===== src/rtl/ldburst.sv =====
// Load-side burst sequencer: issues a run of strided reads across the 12 data-memory banks
// and permutes each returned 12-lane word through a per-function lane-select table.
module ldburst #(
  parameter int DATA_W = 16,
  parameter int ADDR_W = 10,
  parameter int NBANK  = 12
) (
  input  logic                    clk,
  input  logic                    rst_n,
  input  logic                    i_start,
  input  logic [ADDR_W-1:0]       i_base,
  input  logic [ADDR_W-1:0]       i_stride,
  input  logic [4:0]              i_count,
  input  logic [3:0]              i_func,
  input  logic                    i_stall,
  output logic                    o_busy,
  output logic [NBANK-1:0]        o_dmemre,
  output logic [ADDR_W-1:0]       o_dmemad,
  input  logic [NBANK*DATA_W-1:0] i_dmemrd,
  output logic [NBANK*DATA_W-1:0] o_topearray,
  output logic                    o_valid,
  input  logic                    i_exwe,
  input  logic                    i_exre,
  input  logic [5:0]              i_exa,
  input  logic [DATA_W-1:0]       i_exwd,
  output logic [DATA_W-1:0]       o_exrd
);

  localparam int NENT  = 16;
  localparam int SEL_W = 4;
  localparam int NSEL  = 1 << SEL_W;

  typedef enum logic [1:0] {IDLE, RUN, DRAIN} state_e;

  state_e              state_q, state_d;
  logic [ADDR_W-1:0]   addr_q, addr_d;
  logic [ADDR_W-1:0]   stride_q, stride_d;
  logic [4:0]          cnt_q, cnt_d;
  logic                drain_q, drain_d;
  logic                load;
  logic                issue;

  logic [DATA_W-1:0]   tbl_q [NENT][4];
  logic [DATA_W-1:0]   exrd_q;
  logic [3*DATA_W-1:0] sel_flat;
  logic [SEL_W-1:0]    snap_sel_q [NBANK];
  logic [NBANK-1:0]    snap_map_q;

  logic                      vld1_q, valid_q;
  logic [NBANK*DATA_W-1:0]   top_q, perm;
  logic [DATA_W-1:0]         bank [NSEL];
  logic [NSEL-1:0]           map_ext;

  // NOTE: every signal written in an always_comb gets a default first, so no latch is inferred.
  always_comb begin
    state_d  = state_q;
    addr_d   = addr_q;
    stride_d = stride_q;
    cnt_d    = cnt_q;
    drain_d  = drain_q;
    load     = 1'b0;
    issue    = 1'b0;
    unique case (state_q)
      IDLE: begin
        if (i_start && i_count != 5'd0) begin
          load     = 1'b1;
          addr_d   = i_base;
          stride_d = i_stride;
          cnt_d    = i_count;
          state_d  = RUN;
        end
      end
      RUN: begin
        if (!i_stall) begin
          issue  = 1'b1;
          addr_d = addr_q + stride_q;
          cnt_d  = cnt_q - 5'd1;
          if (cnt_q == 5'd1) begin
            state_d = DRAIN;
            drain_d = 1'b0;
          end
        end
      end
      DRAIN: begin
        // Two cycles let the last beat pass through the bank read and the output register.
        drain_d = 1'b1;
        if (drain_q) begin
          state_d = IDLE;
          drain_d = 1'b0;
        end
      end
      default: state_d = IDLE;
    endcase
  end

  // NOTE: sequential state uses non-blocking assignments so every flop samples pre-edge values.
  always_ff @(posedge clk) begin
    if (!rst_n) begin
      state_q  <= IDLE;
      addr_q   <= '0;
      stride_q <= '0;
      cnt_q    <= '0;
      drain_q  <= 1'b0;
    end else begin
      state_q  <= state_d;
      addr_q   <= addr_d;
      stride_q <= stride_d;
      cnt_q    <= cnt_d;
      drain_q  <= drain_d;
    end
  end

  assign o_busy   = (state_q != IDLE);
  assign o_dmemre = issue ? snap_map_q : '0;
  assign o_dmemad = issue ? addr_q : '0;

  // NOTE: the table is built from flops rather than RAM, so it can be cleared by reset.
  always_ff @(posedge clk) begin
    if (!rst_n) begin
      for (int e = 0; e < NENT; e++)
        for (int w = 0; w < 4; w++)
          tbl_q[e][w] <= '0;
      exrd_q <= '0;
    end else begin
      if (i_exwe)
        tbl_q[i_exa[5:2]][i_exa[1:0]] <= (i_exa[1:0] == 2'd3)
                                         ? {{(DATA_W-NBANK){1'b0}}, i_exwd[NBANK-1:0]}
                                         : i_exwd;
      if (i_exre)
        exrd_q <= tbl_q[i_exa[5:2]][i_exa[1:0]];
    end
  end

  assign o_exrd = exrd_q;

  assign sel_flat = {tbl_q[i_func][2'd2], tbl_q[i_func][2'd1], tbl_q[i_func][2'd0]};

  // The burst works from a private copy so table writes mid-burst cannot disturb it.
  always_ff @(posedge clk) begin
    if (!rst_n) begin
      for (int i = 0; i < NBANK; i++) snap_sel_q[i] <= '0;
      snap_map_q <= '0;
    end else if (load) begin
      for (int i = 0; i < NBANK; i++) snap_sel_q[i] <= sel_flat[i*SEL_W +: SEL_W];
      snap_map_q <= tbl_q[i_func][2'd3][NBANK-1:0];
    end
  end

  // Selector codes 12..15 land on zero banks with zero map bits, so they yield 0.
  always_comb begin
    map_ext = {{(NSEL-NBANK){1'b0}}, snap_map_q};
    for (int k = 0; k < NSEL; k++) bank[k] = '0;
    for (int k = 0; k < NBANK; k++) bank[k] = i_dmemrd[k*DATA_W +: DATA_W];
    perm = '0;
    for (int i = 0; i < NBANK; i++)
      if (map_ext[snap_sel_q[i]]) perm[i*DATA_W +: DATA_W] = bank[snap_sel_q[i]];
  end

  always_ff @(posedge clk) begin
    if (!rst_n) begin
      vld1_q  <= 1'b0;
      valid_q <= 1'b0;
      top_q   <= '0;
    end else begin
      vld1_q  <= issue;
      valid_q <= vld1_q;
      if (vld1_q) top_q <= perm;
    end
  end

  assign o_topearray = top_q;
  assign o_valid     = valid_q;

endmodule


===== config.mk =====
export PLATFORM = asap7
export DESIGN_NAME = ldburst
export DESIGN_NICKNAME = d
export VERILOG_FILES = /design/src/rtl/ldburst.sv
export SDC_FILE = /design/constraint.sdc
export NUM_CORES = 2
export LEC_CHECK = 0
export ABC_CLOCK_PERIOD_IN_PS = 670
export BUFFER_PORTS_ARGS = -buffer_cell BUFx2_ASAP7_75t_R
export CAP_MARGIN = 20
export CORE_MARGIN = 0.75
export CORE_UTILIZATION = 50
export CORNER = BC
export CTS_CLUSTER_DIAMETER = 5
export DETAILED_ROUTE_END_ITERATION = 8
export PLACE_DENSITY_LB_ADDON = 0.12
export SYNTH_ARGS = -nofsm -noshare
export SYNTH_HDL_FRONTEND = slang
export SYNTH_SLANG_ARGS = --single-unit

===== constraint.sdc =====
# times in ps, capacitances in fF
create_clock -name clk -period 670 [get_ports clk]
set_clock_uncertainty 10 [all_clocks]
set_input_delay 33.5 -clock clk [delete_from_list [all_inputs] [get_ports clk]]
set_output_delay 33.5 -clock clk [all_outputs]
set_load 5 [all_outputs]

### Yosys cells after proc, flatten, opt, wreduce, memory -nomap -nowiden

Memories as Yosys holds them, arrays and structs flattened.
Cells that the tools add are included.

| word-level totals | value |
|---|---|
| register bits after elaboration | 250 |
| bits in latches | 0 |
| RAM bits | 1072 |
| bits in read-only memories | 0 |
| input bits | 249 |
| output and inout bits | 232 |
| memories kept | 2 |

| operators by class | value |
|---|---|
| add/subtract/negate cells | 2 |
| multiply operators | 0 |
| div/mod/pow operators | 0 |
| magnitude comparators | 26 |
| equality and inequality tests | 8 |
| shifts and indexed selects | 0 |
| muxes and demuxes | 121 |
| bitwise logic cells | 25 |
| reduce and logical (&&, ||, !) cells | 12 |

Memories:

| memory | words | bits a word | read ports | clocked after memory_dff | wr ports | line | source |
|---|---|---|---|---|---|---|---|
| tbl_q | 16 | 64 | 2 | 0 | 16 | 43 | `logic [DATA_W-1:0] tbl_q [NENT][4];` |
| snap_sel_q | 12 | 4 | 12 | 0 | 12 | 46 | `logic [SEL_W-1:0] snap_sel_q [NBANK];` |

Operators by type and width:

| operator | number |
|---|---|
| 16-bit binary-select mux with 4-bit select | 12 |
| 16-bit 2-to-1 mux | 40 |
| 64-bit 2-to-1 mux | 3 |
| 64-bit OR reduction | 1 |
| 5-bit >= comparator, second input constant | 12 |
| 4-bit by 5-bit less-than comparator with 1-bit output, second input constant | 12 |
| 4-bit inverter with 5-bit output | 12 |
| 4-bit 2-to-1 mux | 13 |
| 1-bit binary-select mux with 4-bit select | 12 |
| 16-bit binary-select mux with 2-bit select | 1 |
| 16-bit demux with 2-bit select | 1 |
| 10-bit 2-to-1 mux | 3 |
| 1-bit 2-to-1 mux | 25 |
| 10-bit one-hot mux with 2 select lines | 1 |
| 12-bit 2-to-1 mux | 1 |
| 1-bit bitwise OR | 12 |
| 10-bit adder | 1 |
| 5-bit 2-to-1 mux | 2 |
| 5-bit one-hot mux with 2 select lines | 1 |
| 2-bit 2-to-1 mux | 4 |
| 2-bit inequality test, second input constant | 4 |
| 2-bit one-hot mux with 3 select lines | 1 |
| 3-bit AND reduction | 2 |
| 2-bit nonzero test | 3 |
| 13 further kinds | 15 |

### Logic depth before layout (Yosys ltp)

| depth | value |
|---|---|
| depth in word-level cells | 8 |
| depth in mapped cells | 10 |
| mapped depth without buffers | 8 |

### Worst setup path before layout

OpenSTA, ideal clock, no wires.

| timing path | value |
|---|---|
| path type | register to output |
| start | register state_q[0] |
| end | output port o_dmemad[0] |
| arrival | 204.8 ps |
| path slack | 421.7 ps |
| stages on the path, launching flop included | 8 |
| path through | DFFHQNx1 -> BUFx2 -> INVx1 -> AND2x2 -> BUFx2 -> BUFx2 -> BUFx2 -> AND3x1 |

| on the way | value |
|---|---|
| word-level cells in the longest chain between the ends | 3 |

RTL lines:

| item | line | source |
|---|---|---|
| from (decl) | 35 | `state_e state_q, state_d;` |
| from (signal assigned) | 105 | `state_q <= state_d;` |
| 2-bit by 1-bit equality test with 1-bit output | 63 | `unique case (state_q)` |
| 1-bit 2-to-1 mux | 63 |  |
| 10-bit 2-to-1 mux | 115 | `assign o_dmemad = issue ? addr_q : '0;` |
| to (decl) | 18 | `output logic [ADDR_W-1:0] o_dmemad,` |

Every way passes these cells.

==> flow_metrics.py <==
metrics = {
    "timing": {
        "worstMarginPinSlew_ps": 356,
        "finalSetupViolations": 0,
        "fmax_mhz": 2220,
        "rsz0062_at_grt": "false",
        "timing.final.crit_period_ps": 450,
        "slew_headroom_pct": -11.1,
        "fin_crit_sh_pct": 67.1,
        "setup_ws_ps": 220,
        "maxSlewViolCount": 68,
        "tns_ps": 0,
        "hold_viol": 0,
    },
    "route": {
        "wire_per_inst_um": 4.06,
        "drtIter0Drc": 4975,
        "dr.pass1.iters": 6,
        "wirelength_mm": 54.8,
        "drc": 0,
        "drt-m2-wl_mm": 15.9,
        "m3_length_mm": 26.2,
        "ant_nets": 0,
        "vias": 132000,
        "viasPerCell": 9.75,
        "wl_m4_mm": 8.40,
    },
    "clocking": {
        "clockBufferDepth": 4,
        "clk_latency_ps": 111,
        "cts-resized-gates": 0,
        "clk_pin_slew_ps": 9,
        "cts-root-buf": "BUFx16f",
        "cts_buffers": 227,
        "clock_sinks": 1322,
        "htreeDepth": 4,
        "cts_tree": "done",
    },
    "setup_path": {
        "worstSetupStartpoint": "snap_sel_q[0][8]",
        "crit_fanout": 58,
        "end_kind": "register",
        "rr_startpoint": "snap_sel_q[0][8]",
        "path_class": "reg -> reg",
        "critPathArrivalTime_ps": 536,
        "start_kind": "register",
        "critical_path_required_ps": 757,
    },
    "floorplan": {
        "initial_utilization_pct": 50.2,
        "die_h_um": 54.4,
        "io_pins": 481,
        "num_rows": 195,
        "core_sq_um": 2780,
        "die_w_um": 54.4,
        "dieArea_sq_um": 2950,
    },
    "finish": {
        "nets": 13000,
        "nFillCells": 14600,
        "fin_util_pct": 55.7,
        "drive_gt1_share_pct": 37.6,
        "area_delta_synth_final_pct": 10.8,
        "design_area_sq_um": 1550,
        "antenna_cells": 0,
    },
    "power_and_ir_drop": {
        "clkPwrFrac_pct": 58.7,
        "power.internal_mw": 9.64,
        "seqPwrFrac_pct": 24.2,
        "ir_drop_v": 0.00468,
        "netSwitchingPower_mw": 3.24,
        "p_leak_nw": 1120,
        "powerDensity_nw_per_um2": 8320,
        "combinationalPowerShare_pct": 17.0,
        "swShare_pct": 25.2,
    },
    "place": {
        "pre_cts_slack_ps": 255,
        "routabilityCongestion": 0.657,
        "port_buffers": 480,
        "dpl-instance-area_sq_um": 1350,
        "hpwl_mm": 34.1,
    },
    "global_route": {
        "grt_pass1_vias": 108000,
        "grtUsageTotal_pct": 20.9,
        "grt_pass1_wl_mm": 73.9,
        "gr-total-overflow": 0,
        "grt_start_max_net_pins": 154,
    },
    "synthesis": {
        "synthesis.area_sq_um": 1400,
        "synth-seq-cells": 1322,
        "ys_types": 36,
        "syn_inst": 12600,
        "ys_seq_area_share_pct": 27.6,
        "postSynthAreaPerCell_sq_um": 0.111,
        "ys_warn_count": 2,
        "synth_nets": 12900,
    },
    "status": {
        "outcome": "finished with violations",
        "violations": "max-slew violations",
    },
    "worst_hold_path": {
        "hold_class": "in -> reg",
        "min_from": "i_exwd[1]",
    },
    "flow_run": {
        "drv_cap": 0,
    },
}
## metal layers
layer,vias up,global-route usage (%),part of all wire (%)
M1,44600,-,-
M2,70800,42.2,29
M7,-,0.0743,0.049
M5,75,9.67,7.6
M4,2210,7.44,15
M3,14000,42.9,48
M6,11,0.0914,0.13
## flip-flops by register name, summed over array words and instances (netlist names)
signal and flops:
addr_q 10, snap_map_q 12, tbl_q 1024, state_q 2, drain_q 1, cnt_q 5, vld1_q 1, o_valid 1
stride_q 10, snap_sel_q 48, o_exrd 16, o_topearray 192
## power groups by stage
stage	clock [mW]	combinational [mW]	sequential, mW
after floorplan	0	1.69	3.15
after global placement	0	1.93	3.22
after detailed placement	0	1.95	3.21
after CTS	7.56	2.10	3.13
after global routing	7.70	2.21	3.12
final	7.57	2.19	3.12
## layout by cell type, fill, tap and decap left out, types with 23 or more instances in the layout
master	Yosys	final
NAND2x1	2257	2256
OA211x2	2118	2118
INVx1	1379	1377
DFFHQNx1	1322	1310
AO21x1	1230	1230
BUFx2	1379	1207
AND3x1	1172	1172
OA21x2	582	582
OR3x1	310	310
OA33x2	256	256
BUFx24	0	246
OAI22x1	192	192
NOR2x1	116	116
BUFx3	101	99
AND2x2	49	49
BUFx6f	8	41
INVx6	0	30
AO32x1	29	29
INVx5	0	27
BUFx16f	0	26
OR2x2	25	25
INVx3	0	23
## worst max-delay path, stage by stage (launching register included)
cell and delay, ps:
DFFHQNx1 35, BUFx3 45, INVx1 115, OA211x2 75, AO21x1 16, AO32x1 24
NAND2x1 60, OAI22x1 19, BUFx2 20
## worst paths after layout
path / end / slack [ps] / depth (start not counted)
max: o_topearray[39] / 220 / 8
min: tbl_q[7][17] / 7 / 6
max reg2reg: o_topearray[39] / 220 / 8
min reg2reg: o_topearray[169] / 26 / 1
## cell type report
class | count | area, sq um | area share, %
Sequential cell | 1322 | 386 | 24.9
Clock inverter | 114 | 19.3 | 1.25
Clock buffer | 311 | 120 | 7.77
Inverter | 1383 | 60.6 | 3.92
Timing Repair Buffer | 1347 | 105 | 6.80
Multi-Input combinational cell | 8442 | 840 | 54.2
Tap cell | 587 | 17.1 | 1.11
## Yosys cell counts
cell      number  area share, %
AND3x1      1172            7.3
OR5x1         17           0.14
BUFx4f         3          0.025
OA21x2       582            4.3
AOI211x1       2          0.025
AND2x2        49           0.31
DFFHQNx1    1322             28
INVx1       1379            4.3
NAND2x2        1          0.010
INVx2          4          0.017
NAND3x1        2          0.023
AND4x1        20           0.15
OR2x2         25           0.16
AO21x1      1230            7.7
NAND2x1     2257             14
AO33x2         8          0.083
MAJx2          7          0.066
BUFx3        101           0.63
NOR2x1       116           0.73
AO32x1        29           0.24
OA222x2        2          0.025
OA211x2     2118             18
BUFx6f         8          0.083
AOI21x1        6          0.050
OR4x1         16           0.12
BUFx2       1379            7.2
OAI22x1      192            2.0
XOR2x2         9           0.10
OA33x2       256            2.7
FAx1           1          0.015
OA22x2         2          0.021
XNOR2x2        5          0.057
OR3x1        310            1.9
AO22x1         3          0.028
OAI21x1        5          0.042
BUFx12f        1          0.019
## timing repair
item	in CTS	in global routing
endpoints found under the hold margin	913	16
setup buffers	0	0
hold buffers	719	1
## kinds of logic (layout without fill, tap and decap cells)
kind of cell | Yosys count | after routing | synth area share (%)
and+or+nand+nor | 3985 | 3985 | 25.0
AOI/OAI and AO/OA | 4435 | 4435 | 34.8
xor gates and xnor gates | 14 | 14 | 0.161
buffers and inverters | 2875 | 3155 | 12.3
DFF | 1322 | 1322 | 27.6
adders and majority gates | 8 | 8 | 0.0804
## per-stage QoR
stage / hold WS, ps / std cells / power, mW
after floorplan: 24.3 / 12600 / 4.84
after global placement: 25.2 / 12400 / 5.15
after detailed placement: 25.3 / 12400 / 5.16
after CTS: 0.0147 / 13500 / 12.8
after global routing: 2.11 / 13500 / 13.0
final: 7.18 / 13500 / 12.9
(Power assumes the default switching activity.)
